`config.mk`:
```
export PLATFORM = asap7
export DESIGN_NAME = maj_serial_sub
export DESIGN_NICKNAME = d
export VERILOG_FILES = /design/src/rtl/maj_serial_sub.sv
export SDC_FILE = /design/constraint.sdc
export NUM_CORES = 1
export LEC_CHECK = 0
export ABC_CLOCK_PERIOD_IN_PS = 227
export BUFFER_PORTS_ARGS = -buffer_cell BUFx2_ASAP7_75t_R
export CORE_ASPECT_RATIO = 0.6
export CORE_MARGIN = 0.5
export CORE_UTILIZATION = 44
export CORNER = TC
export DETAILED_ROUTE_END_ITERATION = 6
export GPL_TIMING_DRIVEN = 1
export PLACE_DENSITY = 0.68
export SLEW_MARGIN = 5
export SYNTH_ARGS = -nofsm -noshare
export SYNTH_HDL_FRONTEND = slang
export SYNTH_SLANG_ARGS = --single-unit
```
`constraint.sdc`:
```
# times in ps, capacitances in fF
create_clock -name clk -period 227 [get_ports clk]
set_input_delay 34.05 -clock clk [delete_from_list [all_inputs] [get_ports clk]]
set_output_delay 34.05 -clock clk [all_outputs]
set_load 3 [all_outputs]
```
`src/rtl/maj_serial_sub.sv`:
```
// maj_serial_sub: bit-serial a - b on one majority-gate full-adder cell.
// Define SUB_OVERFLOW_DETECT_EN to add the signed-overflow output ovf.
module maj_serial_sub #(
  parameter int WIDTH = 8
) (
  input  logic             clk,
  input  logic             rst,
  input  logic             start,
  input  logic [WIDTH-1:0] a,
  input  logic [WIDTH-1:0] b,
  output logic             busy,
  output logic             done,
  output logic [WIDTH-1:0] diff,
  output logic             borrow
`ifdef SUB_OVERFLOW_DETECT_EN
  ,
  output logic             ovf
`endif
);

  localparam int CW = $clog2(WIDTH);
  localparam logic [CW-1:0] LAST = CW'(WIDTH - 1);

  typedef enum logic [1:0] {
    IDLE,
    SHIFT,
    DONE
  } state_t;

  state_t state, nxt;

  logic [WIDTH-1:0] sa, sb;
  logic [WIDTH-2:0] sr;
  logic [CW-1:0]    cnt;
  logic             carry;

  logic             cout, s;
  logic [WIDTH-1:0] res;

  function automatic logic maj3(
    input logic x, input logic y, input logic z
  );
    return (x & y) | (x & z) | (y & z);
  endfunction

  function automatic logic maj5(input logic [4:0] v);
    logic [2:0] n;
    n = 3'(v[0]) + 3'(v[1]) + 3'(v[2])
      + 3'(v[3]) + 3'(v[4]);
    return n >= 3'd3;
  endfunction

  // sb already holds ~b, so the cell computes a + ~b + 1
  always_comb begin
    cout = maj3(sa[0], sb[0], carry);
    s    = maj5({sa[0], sb[0], carry, ~cout, ~cout});
    res  = {s, sr};
  end

  always_ff @(posedge clk or posedge rst) begin
    if (rst) state <= IDLE;
    else     state <= nxt;
  end

  always_comb begin
    nxt  = state;
    busy = 1'b0;
    done = 1'b0;
    unique case (state)
      IDLE: if (start) nxt = SHIFT;
      SHIFT: begin
        busy = 1'b1;
        if (cnt == LAST) nxt = DONE;
      end
      DONE: begin
        done = 1'b1;
        nxt  = IDLE;
      end
      default: nxt = IDLE;
    endcase
  end

  always_ff @(posedge clk or posedge rst) begin
    if (rst) begin
      sa     <= '0;
      sb     <= '0;
      sr     <= '0;
      cnt    <= '0;
      carry  <= 1'b0;
      diff   <= '0;
      borrow <= 1'b0;
`ifdef SUB_OVERFLOW_DETECT_EN
      ovf    <= 1'b0;
`endif
    end else begin
      if (state == IDLE && start) begin
        sa    <= a;
        sb    <= ~b;
        carry <= 1'b1;
        cnt   <= '0;
      end else if (state == SHIFT) begin
        sa    <= {1'b0, sa[WIDTH-1:1]};
        sb    <= {1'b0, sb[WIDTH-1:1]};
        sr    <= res[WIDTH-1:1];
        carry <= cout;
        cnt   <= cnt + 1'b1;
        if (cnt == LAST) begin
          diff   <= res;
          borrow <= ~cout;
`ifdef SUB_OVERFLOW_DETECT_EN
          ovf    <= carry ^ cout;
`endif
        end
      end
    end
  end

endmodule

```
`asap7_excerpts/config.mk`:
```
# From asap7/config.mk (excerpt)
# The design's config.mk overrides what is set with ?=.
export DONT_USE_CELLS          = *x1p*_ASAP7* *xp*_ASAP7*
export DONT_USE_CELLS          += SDF* ICG*
export IO_PLACER_H             ?= M4
export IO_PLACER_V             ?= M5
export MIN_ROUTING_LAYER       ?= M2
export MIN_CLK_ROUTING_LAYER   ?= M4
export MAX_ROUTING_LAYER       ?= M7
```
`asap7_excerpts/tech.lef`:
```
# From asap7/lef/asap7_tech_1x_201209.lef (excerpt)
LAYER M1
  TYPE ROUTING ;
  DIRECTION VERTICAL ;
  PITCH 0.036 ;
  WIDTH 0.018 ;
END M1
LAYER M2
  TYPE ROUTING ;
  DIRECTION HORIZONTAL ;
  WIDTH 0.018 ;
  PITCH 0.045 0.036 ;
END M2
LAYER M3
  TYPE ROUTING ;
  DIRECTION VERTICAL ;
  PITCH 0.036 ;
  WIDTH 0.018 ;
END M3
LAYER M4
  TYPE ROUTING ;
  DIRECTION HORIZONTAL ;
  PITCH 0.048 ;
  WIDTH 0.024 ;
END M4
LAYER M5
  TYPE ROUTING ;
  DIRECTION VERTICAL ;
  PITCH 0.048 ;
  WIDTH 0.024 ;
END M5
LAYER M6
  TYPE ROUTING ;
  DIRECTION HORIZONTAL ;
  PITCH 0.064 ;
  WIDTH 0.032 ;
END M6
LAYER M7
  TYPE ROUTING ;
  DIRECTION VERTICAL ;
  PITCH 0.064 ;
  WIDTH 0.032 ;
  TYPE ROUTING ;
  DIRECTION VERTICAL ;
END M7
# From asap7/lef/asap7sc7p5t_28_R_1x_220121a.lef (excerpt)
SITE asap7sc7p5t
  CLASS CORE ;
  SIZE 0.054 BY 0.270 ;
END asap7sc7p5t
```
`asap7_excerpts/setRC.tcl`:
```
# From asap7/setRC.tcl (excerpt)
# Resistance in kohm and capacitance in fF, per um of wire. Final timing uses extracted values instead.
set_layer_rc -layer M2 -resistance 4.62311E-02 -capacitance 1.84542E-01
set_layer_rc -layer M3 -resistance 3.63251E-02 -capacitance 1.53955E-01
set_layer_rc -layer M4 -resistance 2.03083E-02 -capacitance 1.89434E-01
set_layer_rc -layer M5 -resistance 1.93005E-02 -capacitance 1.71593E-01
set_layer_rc -layer M6 -resistance 1.18619E-02 -capacitance 1.76146E-01
set_layer_rc -layer M7 -resistance 1.25311E-02 -capacitance 1.47030E-01
set_wire_rc -signal -resistance 3.23151E-02 -capacitance 1.73323E-01
set_wire_rc -clock -resistance 5.13971E-02 -capacitance 1.44549E-01
```
`asap7_excerpts/cells.lib`:
```
/* Excerpt of the cell library that the flow read, with its values unchanged. It holds, for a
   selection of cell families, the type with the most instances after synthesis of run 1. Some cells
   of the worst setup path after layout of run 1 are included. Delay tables are given for some arcs
   of that path, cut to the rows and columns near its slews and loads. The other tables are samples,
   cut to their first index points. All files have the units and conditions of the first. Other
   cells, attributes and tables are omitted. */
/* asap7/lib/NLDM/asap7sc7p5t_AO_RVT_TT_nldm_211120.lib.gz */
library (asap7sc7p5t_AO_RVT_TT_nldm_211120) {
  delay_model : table_lookup;
  capacitive_load_unit (1,ff);
  leakage_power_unit : "1pW";
  time_unit : "1ps";
  voltage_unit : "1V";
  nom_temperature : 25;
  nom_voltage : 0.7;
  operating_conditions (PVT_0P7V_25C) {
    process : 1;
    temperature : 25;
    voltage : 0.7;
  }
  power_lut_template (power_template_7x7_x1) {
    variable_1 : input_transition_time;
    variable_2 : total_output_net_capacitance;
  }
  cell (AOI21x1_ASAP7_75t_R) {
    area : 0.11664;
    leakage_power () {
      value : 126.959;
    }
    pin (Y) {
      direction : output;
      function : "(!A1 * !B) + (!A2 * !B)";
      internal_power () {
        related_pin : "B";
        when : "(!A1 * !A2)";
        rise_power (power_template_7x7_x1) {
          index_1 ("5, 10");
          index_2 ("0.36, 0.72");
          values ( \
            "0.253657, 0.257604", \
            "0.247912, 0.252821" \
          );
        }
      }
    }
    pin (A1) {
      direction : input;
      capacitance : 1.11252;
      rise_capacitance : 1.09883;
      fall_capacitance : 1.11252;
    }
    pin (A2) {
      direction : input;
      capacitance : 0.963289;
      rise_capacitance : 0.963289;
      fall_capacitance : 0.962465;
    }
    pin (B) {
      direction : input;
      capacitance : 1.13437;
      rise_capacitance : 1.13437;
      fall_capacitance : 1.1324;
    }
  }
}
/* asap7/lib/NLDM/asap7sc7p5t_INVBUF_RVT_TT_nldm_220122.lib.gz */
library (asap7sc7p5t_INVBUF_RVT_TT_nldm_211120) {
  lu_table_template (delay_template_7x7_x1) {
    variable_1 : input_net_transition;
    variable_2 : total_output_net_capacitance;
  }
  cell (BUFx3_ASAP7_75t_R) {
    area : 0.08748;
    pin (Y) {
      direction : output;
      function : "A";
      timing () {
        related_pin : "A";
        timing_sense : positive_unate;
        timing_type : combinational;
        cell_fall (delay_template_7x7_x1) {
          index_1 ("20, 40, 80");
          index_2 ("1.44, 2.88, 5.76");
          values ( \
            "22.0225, 24.2364, 27.9728", \
            "28.2286, 30.5576, 34.4179", \
            "36.802, 39.3076, 43.3931" \
          );
        }
      }
    }
    pin (A) {
      direction : input;
      capacitance : 0.62959;
      rise_capacitance : 0.62959;
      fall_capacitance : 0.629566;
    }
  }
  cell (BUFx6f_ASAP7_75t_R) {
    area : 0.1458;
    pin (Y) {
      direction : output;
      function : "A";
      timing () {
        related_pin : "A";
        timing_sense : positive_unate;
        timing_type : combinational;
        cell_fall (delay_template_7x7_x1) {
          index_1 ("5, 10");
          index_2 ("2.88, 5.76");
          values ( \
            "15.8558, 18.1043", \
            "17.6858, 19.9362" \
          );
        }
      }
    }
    pin (A) {
      direction : input;
      capacitance : 1.20287;
      rise_capacitance : 1.20169;
      fall_capacitance : 1.20287;
    }
  }
  cell (INVx1_ASAP7_75t_R) {
    area : 0.04374;
    leakage_power () {
      value : 51.1588;
    }
    pin (Y) {
      direction : output;
      function : "!A";
    }
    pin (A) {
      direction : input;
      capacitance : 0.619928;
      rise_capacitance : 0.619928;
      fall_capacitance : 0.619647;
    }
  }
}
/* asap7/lib/NLDM/asap7sc7p5t_SEQ_RVT_TT_nldm_220123.lib */
library (asap7sc7p5t_SEQ_RVT_TT_nldm_220123) {
  lu_table_template (delay_template_7x7) {
    variable_1 : input_net_transition;
    variable_2 : total_output_net_capacitance;
  }
  power_lut_template (passive_power_template_7x1) {
    variable_1 : input_transition_time;
  }
  cell (DFFASRHQNx1_ASAP7_75t_R) {
    area : 0.37908;
    leakage_power () {
      value : 288.555;
    }
    pin (QN) {
      direction : output;
      function : "IQN";
      timing () {
        related_pin : "CLK";
        timing_sense : non_unate;
        timing_type : rising_edge;
        cell_fall (delay_template_7x7) {
          index_1 ("20, 40, 80");
          index_2 ("2.88, 5.76");
          values ( \
            "72.3062, 85.7377", \
            "77.9739, 91.4094", \
            "86.1947, 99.6339" \
          );
        }
      }
    }
    pin (CLK) {
      direction : input;
      capacitance : 0.462899;
      rise_capacitance : 0.462899;
      fall_capacitance : 0.461096;
      internal_power () {
        when : "(!D * !RESETN * !SETN * !QN)";
        rise_power (passive_power_template_7x1) {
          index_1 ("5, 10, 20");
          values ( \
            "0.267014, 0.264108, 0.259228" \
          );
        }
      }
    }
    pin (D) {
      direction : input;
      capacitance : 0.561679;
      rise_capacitance : 0.561679;
      fall_capacitance : 0.558755;
    }
    pin (RESETN) {
      direction : input;
      capacitance : 0.73979;
      rise_capacitance : 0.73979;
      fall_capacitance : 0.737324;
    }
    pin (SETN) {
      direction : input;
      capacitance : 1.07945;
      rise_capacitance : 1.07724;
      fall_capacitance : 1.07945;
    }
    ff (IQN,IQNN) {
      clear : "!SETN";
      clocked_on : "CLK";
      next_state : "!D";
      preset : "!RESETN";
    }
  }
}
/* asap7/lib/NLDM/asap7sc7p5t_SIMPLE_RVT_TT_nldm_211120.lib.gz */
library (asap7sc7p5t_SIMPLE_RVT_TT_nldm_211120) {
  lu_table_template (delay_template_7x7_x1) {
    variable_1 : input_net_transition;
    variable_2 : total_output_net_capacitance;
  }
  cell (AND2x4_ASAP7_75t_R) {
    area : 0.1458;
    pin (Y) {
      direction : output;
      function : "(A * B)";
      timing () {
        related_pin : "B";
        timing_sense : positive_unate;
        timing_type : combinational;
        cell_fall (delay_template_7x7_x1) {
          index_1 ("10, 20");
          index_2 ("2.88, 5.76");
          values ( \
            "19.9531, 23.0185", \
            "23.5853, 26.6441" \
          );
        }
      }
    }
    pin (A) {
      direction : input;
      capacitance : 1.02282;
      rise_capacitance : 1.02282;
      fall_capacitance : 1.00014;
    }
    pin (B) {
      direction : input;
      capacitance : 0.986417;
      rise_capacitance : 0.98545;
      fall_capacitance : 0.986417;
    }
  }
}
```
# ---- Cells and area after synthesis of run 1, for the excerpt's cell types
# lib_cell n total_area_um2
set synth_cell_usage {}
lappend synth_cell_usage {DFFASRHQNx1 38 14.405}
lappend synth_cell_usage {INVx1 28 1.225}
lappend synth_cell_usage {AOI21x1 15 1.750}
lappend synth_cell_usage {BUFx6f 3 0.437}
lappend synth_cell_usage {BUFx3 1 0.087}
lappend synth_cell_usage {{other types (23)} 72 7.800}
lappend synth_cell_usage {total 157 25.705}

# ---- Worst setup path after layout of run 1, arc by arc
# Loads are pin plus wire capacitance. Wire resistance can move a delay away from a plain table lookup.
dict set report layout_path_start {
  path_type {register to output}
  launch_clock_arrival_ps 50.6
}
# lib_cell arc edges input_wire_delay_ps input_transition_ps fanout output_load_fF cell_delay_ps
set layout_arcs {}
lappend layout_arcs {DFFASRHQNx1 {CLK -> QN} {rise -> fall} 0.0 33.4 3 3.75 80.1}
lappend layout_arcs {BUFx3 {A -> Y} {fall -> fall} 0.2 45.0 2 1.77 29.8}
lappend layout_arcs {AND2x4 {B -> Y} {fall -> fall} 0.1 10.1 1 1.40 18.4}
lappend layout_arcs {BUFx6f {A -> Y} {fall -> fall} 0.1 7.3 1 3.13 16.8}
dict set report layout_path_end {
  arrival_time_ps 196.3
  t_required_ps 193.0
  slack_ps -3.4
}

==> results of run 1 <==
final timing paths:
kind	slack, ps	startpoint	to	cells after the start
min	3	b[6]	sb[6]	3
max reg2reg	5	state[0]	sa[2]	5
max in group asynchronous	173	rst	diff[0]	3
min reg2reg	56	sa[1]	sa[1]	1
max	-3	state[0]	done	3
min in group asynchronous	14	rst	sr[3]	3
repair_timing:
action                     CTS  global route
gates cloned                 1             1
setup buffers                6             5
pin swaps                    4             9
resized for setup            7             1
setup endpoints to repair   15            18
hold endpoints to repair     2             0
hold buffers                 3             0
cell families after synthesis:
kind of cell,share of synthesized area
buf+inv,0.117
compound gates,0.211
flops,0.560
simple gates,0.102
fa+ha+maj,0.00794
other cells,0.00170
routing by layer:
metal | up-vias | routed length, um
M2 | 959 | 186
M7 | - | 0
M5 | 0 | 10
M4 | 20 | 41
M3 | 104 | 202
M1 | 667 | -
M6 | 0 | 0
cell type report:
type,instances,area share
Tap cell,42,0.0369
Multi-Input combinational cell,73,0.256
Sequential cell,38,0.434
Clock buffer,8,0.0268
Tie cell,38,0.0501
Timing Repair Buffer,53,0.134
Inverter,40,0.0620
sequential cells by signal (all words and copies together) (netlist names):
register  flops
sr            7
diff          8
state         2
cnt           3
sa            8
borrow        1
sb            8
carry         1
critical path, stage by stage, from the launching register on:
cell         delay, ps
DFFASRHQNx1         80
BUFx3               30
AND2x4              18
BUFx6f              17
power by group:
part | switching (mW) | total, mW | leakage [nW] | internal (mW)
clock network | 0.0619 | 0.128 | 1.06 | 0.0665
registers | 0.0652 | 0.382 | 6.54 | 0.316
logic | 0.216 | 0.447 | 14.9 | 0.231
total | 0.343 | 0.957 | 22.5 | 0.614
cells in the mapped netlist (all sizes together) (2+ instances only):
cell	number	area, um2
AND2	9	0.787
AND3	11	0.962
AO21	5	0.452
AOI21	15	1.75
BUF	7	0.977
DFFASRHQN	38	14.4
INV	40	2.04
NAND2	2	0.233
NOR2	2	0.175
OA21	3	0.306
OA222	13	2.27
OAI21	3	0.350
OR3	4	0.365
==> results.md, run 1 <==
- Worst slack, placed: -0.567 ps
- Setup TNS: -3.39 ps
- Diodes inserted: 0
- GR Layer Usage M4: 0.0233
- Final WS setup: -3.39 ps
- FF+latch area: 14.4 um2
- Mapped cell area: 25.7 um2
- Final max-slew violation count: 0
- Synth warnings: 1
- DR iter-0 viols: 60
- RSZ-0062 raised after global routing: true
- Share of post-route cells with drive strength above 1: 0.420
- CTS Buffer Depth: 2
- Slew HR: 0.610
- Routing usage on M2: 0.194
- CTS tree: built
- Ys flop type: DFFASRHQNx1
- Placer Congestion: 0.494
- Clock latency on the worst-skew pair: 51 ps
- CP arrival: 196 ps
- Lkg Pwr: 22.5 nW
- Wirelength per Cell: 1.51 um
- Clock-pin slew on the worst setup and hold paths: 35 ps
- Layout overhead on the synthesized area: 29.0%
- Die H: 6.92 um
- CP max FO: 3
- Skew final: 4.86 ps
- Tot GR Track Use: 0.0750
- Yosys reg bits: 38
- Cells after Synth: 157
- Failing checks: setup timing
- DR vias: 1750
- Area of the multi-input gates: 8.50 um2
- Peak supply drop: 10.2 mV
- H-tree depth: 2
- Critical Path Source Type: flop
- Die area: 75.2 um2
- Die width: 10.9 um
- M3 Track Usage GR: 0.136
- Final period utilization: 1.01
- Hold slack: 2.69 ps
- Setup Viol. Count Final: 1
- IO Count: 30
- Drt pass-1 iters: 4
- DR vias/cell: 5.99
- CTS buffer count: 5
- Most frequent cells in the layout: DFFASRHQNx1, TIEHIx1, BUFx2, INVx1, BUFx3
- Starting Density: 0.464
- Worst-margin pin slew: 125 ps
- Layout Cells excl Fill: 292
- Gr ovfl total: 0
- Fillers: 303
- Placed Area: 30.7 um2
- CORE AREA: 55.4 um2
- DP HPWL: 301 um
- Asr flop ratio synth: 1.00
- FMAX: 4340 MHz
- Clock tree sinks: 38
- Worst EP required: 193 ps
- Clk Tree Root Cell: BUFx2
- Critical path class: flop to primary output
- Antenna-violating nets left: 0
- Util after Layout: 0.599
- Vias in the first global route: 1643
- DP Cell Count: 268
- Seq/Total Area, Yosys: 0.560
- Rows: 21
- Routed wire length: 441 um
- Status: finished, violations left
- Final Cell Area: 33.2 um2
- Final Hold Vio Count: 0
- Gr busiest metal: M2
- Largest net degree at the start of global routing: 39
- # nets final: 269
- Residual DRC: 0
- Max Cap Viol: 0
- Global-route wire length before repair: 731 um
- Port bufs: 29
- Final total power: 0.957 mW
- Synth cell types: 28
- Pwr Density: 28900 nW/um2
- Min-Delay Path Class: input port to flop
- Endpoint class of the critical path: primary output
- Mean Syn Cell Area: 0.164 um2
- Minimum clock period after layout: 230 ps
No activity file was read; power rests on OpenSTA's default activity.
==> run 2: changes to the inputs <==
Settings changed: CELL_PAD_IN_SITES_DETAIL_PLACEMENT set to 1, CELL_PAD_IN_SITES_GLOBAL_PLACEMENT set to 2, CORE_UTILIZATION 44 to 35, PLACE_DENSITY 0.68 to not set, PLACE_DENSITY_LB_ADDON set to 0.1, SKIP_CTS_REPAIR_TIMING set to 1.
==> results.md, run 2 (synthesis results as in run 1) <==
- Status: finished, violations left
- Failing checks: setup timing
- Worst-margin pin slew: 115 ps
- Die H: 7.64 um
- Worst EP required: 193 ps
- Antenna-violating nets left: 0
- Port bufs: 29
- Pint: 0.614 mW
- CORE AREA: 71.4 um2
- Final period utilization: 1.06
- Max Cap Viol: 0
- FMAX: 4140 MHz
- Share of post-route cells with drive strength above 1: 0.412
- CP delay by family, top: flip-flops
- Die width: 12.1 um
- Slowest stage cell, crit path: DFFASRHQNx1
- Net Sw Frac: 0.360
- Diodes inserted: 0
- Fillers: 459
- CP arrival: 207 ps
- Hold slack: 3.27 ps
- Minimum clock period after layout: 241 ps
- Combinational share of power: 0.454
- DR vias: 1719
- Critical Path Source Type: flop
- Lkg Pwr: 22.2 nW
- P_sw: 0.345 mW
- Clock tree sinks: 38
- CP max FO: 4
- Slew HR: 0.642
- DP Cell Count: 273
- Setup TNS: -162 ps
- Biggest regs: diff: 8 flops, sa: 8 flops, sb: 8 flops
- Most frequent cells in the layout: DFFASRHQNx1, TIEHIx1, BUFx2, INVx1, AOI21x1
- DP HPWL: 333 um
- Peak supply drop: 8.65 mV
- Seq pwr share: 0.399
- Wirelength per Cell: 1.65 um
- Routed wire length: 480 um
- Critical path cell sequence: BUFx3, INVx5, AND2x4, BUFx6f
- Tot GR Track Use: 0.0683
- Critical path buffers and inverters: 3
- Largest net degree at the start of global routing: 39
- Global-route wire length before repair: 789 um
- H-tree depth: 2
- Util after Layout: 0.461
- Final total power: 0.958 mW
- Clk network pwr share: 0.147
- DR iter-0 viols: 37
- Min-Delay Path Class: input port to flop
- Die area: 92.1 um2
- Clk Tree Root Cell: BUFx4
- Skew final: 3.21 ps
- Clock-pin slew on the worst setup and hold paths: 22 ps
- CTS buffer count: 5
- Endpoint class of the critical path: primary output
- Residual DRC: 0
- Layout overhead on the synthesized area: 28.1%
- CTS Buffer Depth: 2
- Placer Congestion: 0.509
- Critical path class: flop to primary output
- Drt pass-1 iters: 3
- Crit-path max cell delay: 76 ps
- Rows: 24
- Final WS setup: -14.5 ps
- Setup Viol. Count Final: 16
- Gr ovfl total: 0
- Final Hold Vio Count: 0
- Vias in the first global route: 1715
- DR vias/cell: 5.91
- IO Count: 30
- Clock latency on the worst-skew pair: 55 ps
- Pwr Density: 29100 nW/um2
- CTS tree: built
- Starting Density: 0.360
- # nets final: 262
- Layout Cells excl Fill: 291
- Final max-slew violation count: 0
- RSZ-0062 raised after global routing: true
-- run 2: worst paths after layout --
| kind | start | to | slack [ps] | cells past startpoint |
|---|---|---|---|---|
| min in group asynchronous | rst | diff[1] | 15 | 3 |
| min | b[7] | sb[7] | 3 | 3 |
| max in group asynchronous | rst | sb[7] | 180 | 3 |
| min reg2reg | sa[1] | sa[1] | 58 | 1 |
| max | state[1] | done | -14 | 4 |
| max reg2reg | state[1] | sa[4] | -12 | 5 |
-- run 2: through the flow --
step | instance area (um2) | setup slack [ps]
after global placement | 30.8 | 0.255
after detailed placement | 30.8 | -0.734
after global routing | 32.9 | -19.9
final | 32.9 | -14.5
after floorplan | 27.3 | 3.88
after CTS | 31.8 | -47.0
-- run 2: power by group through the flow --
stage          combinational [mW]  sequential (mW)  clock [mW]
2_1_floorplan               0.331            0.384           0
3_3_place_gp                0.401            0.389           0
3_5_place_dp                0.406            0.391           0
4_1_cts                     0.407            0.385       0.144
5_1_grt                     0.458            0.388       0.150
6_report                    0.435            0.382       0.141
-- run 2: routing by layer --
layer	vias to the layer above	track usage	routed length, um
M1	649	-	-
M2	974	0.162	215
M3	73	0.125	223
M4	23	0.0239	27
M5	0	0.0229	15
M6	0	0	0
M7	-	0	0
-- run 2: tightest hold or removal path, delay by kind of cell --
kind,cells,cell delay (ps)
buffers and inverters,2,30
AOI/OAI and AO/OA,1,9
-- run 2: layout make-up --
| class | instances | area (um2) | share of cell area |
|---|---|---|---|
| Sequential cell | 38 | 14.4 | 0.438 |
| Tie cell | 38 | 1.66 | 0.0505 |
| Clock buffer | 8 | 0.962 | 0.0292 |
| Inverter | 40 | 2.13 | 0.0647 |
| Timing Repair Buffer | 48 | 4.07 | 0.124 |
| Tap cell | 48 | 1.40 | 0.0425 |
| Multi-Input combinational cell | 71 | 8.30 | 0.252 |
==> run 3: changes to the inputs <==
Settings changed: RECOVER_POWER set to 25.
==> results.md, run 3 (synthesis results as in run 1) <==
- DR vias/cell: 5.91
- Final total power: 0.958 mW
- Layout overhead on the synthesized area: 28.0%
- DR iter-0 viols: 16
- Status: finished, violations left
- Failing checks: setup timing
- M3 wire length: 221 um
- Pint: 0.614 mW
- Skew final: 3.29 ps
- Combinational share of power: 0.454
- Placed Area: 30.8 um2
- Biggest regs: diff: 8 flops, sa: 8 flops, sb: 8 flops
- CP arrival: 207 ps
- Net Sw Frac: 0.359
- Clock tree sinks: 38
- Slew HR: 0.483
- Final WS setup: -14.5 ps
- Vias in the first global route: 1715
- Gr ovfl total: 0
- # nets final: 262
- P_sw: 0.344 mW
- Endpoint class of the critical path: primary output
- Global-route wire length before repair: 789 um
- CP max FO: 4
- Share of post-route cells with drive strength above 1: 0.412
- FMAX: 4140 MHz
- Die H: 7.64 um
- H-tree depth: 2
- Antenna-violating nets left: 0
- RSZ-0062 raised after global routing: true
- IO Count: 30
- Seq pwr share: 0.399
- Largest net degree at the start of global routing: 39
- Wirelength per Cell: 1.64 um
- CTS tree: built
- Clock-pin slew on the worst setup and hold paths: 22 ps
- Worst-margin pin slew: 165 ps
- Most frequent cells in the layout: DFFASRHQNx1, TIEHIx1, BUFx2, INVx1, AOI21x1
- Final max-slew violation count: 0
- Final period utilization: 1.06
- DP HPWL: 333 um
- Lkg Pwr: 22.2 nW
- Final Cell Area: 32.9 um2
- Minimum clock period after layout: 241 ps
- Routed wire length: 477 um
- Util after Layout: 0.461
- Critical Path Source Type: flop
- CTS Buffer Depth: 2
- Peak supply drop: 8.65 mV
- Rows: 24
- Max Cap Viol: 0
- Starting Density: 0.360
- Worst slack, placed: -0.734 ps
- Drt pass-1 iters: 3
- CTS buffer count: 5
- Pwr Density: 29100 nW/um2
- Die area: 92.1 um2
- CORE AREA: 71.4 um2
- Setup TNS: -163 ps
- Routed wl M4: 28 um
- DP Cell Count: 273
- Hold slack: 3.38 ps
- Clk Tree Root Cell: BUFx4
- Wl on M2: 212 um
- DR vias: 1721
- Final Hold Vio Count: 0
- Fillers: 458
- Clock latency on the worst-skew pair: 55 ps
- Tot GR Track Use: 0.0683
- Residual DRC: 0
- Layout Cells excl Fill: 291
- Worst EP required: 193 ps
- Die width: 12.1 um
- Port bufs: 29
- Diodes inserted: 0
- Clk network pwr share: 0.147
- Setup Viol. Count Final: 16
- Critical path class: flop to primary output
- Min-Delay Path Class: input port to flop
- Placer Congestion: 0.509
[run 3: changes by cell type in the layout (fill, tap and decap cells not counted)]
cell   change
BUFx2      +1
BUFx3      -1
[run 3: critical path: stages, from the launching register on]
cell         delay, ps
DFFASRHQNx1         76
BUFx3               32
INVx5               10
AND2x4              19
BUFx6f              16
[run 3: power groups by stage]
stage / Clock [mW] / Combinational (mW) / Sequential (mW)
after floorplan: 0 / 0.331 / 0.384
final: 0.141 / 0.435 / 0.382
after detailed placement: 0 / 0.406 / 0.391
after CTS: 0.144 / 0.407 / 0.385
after global placement: 0 / 0.401 / 0.389
after global routing: 0.150 / 0.458 / 0.388
[run 3: final timing paths]
kind	start	end	slack, ps	depth (start not counted)
max	state[1]	done	-14	4
min	b[7]	sb[7]	3	3
max reg2reg	state[1]	sa[4]	-12	5
min reg2reg	sa[1]	sa[1]	58	1
max in group asynchronous	rst	sb[7]	162	3
min in group asynchronous	rst	diff[1]	29	3
[run 3: metal layers]
layer,vias to the layer above,share of wire,track usage
M7,-,0,0
M6,0,0,0
M5,0,0.031,0.0229
M4,23,0.059,0.0239
M3,76,0.46,0.125
M2,973,0.44,0.162
M1,649,-,-
[run 3: final cells by class]
cell class / count / area (um2) / share of cell area
tie cells: 38 / 1.66 / 0.0505
well taps: 48 / 1.40 / 0.0425
flip-flops and latches: 38 / 14.4 / 0.438
clock buffers: 8 / 0.962 / 0.0292
repair buffers: 48 / 4.05 / 0.123
multi-input cells: 71 / 8.30 / 0.252
inverters: 40 / 2.13 / 0.0647
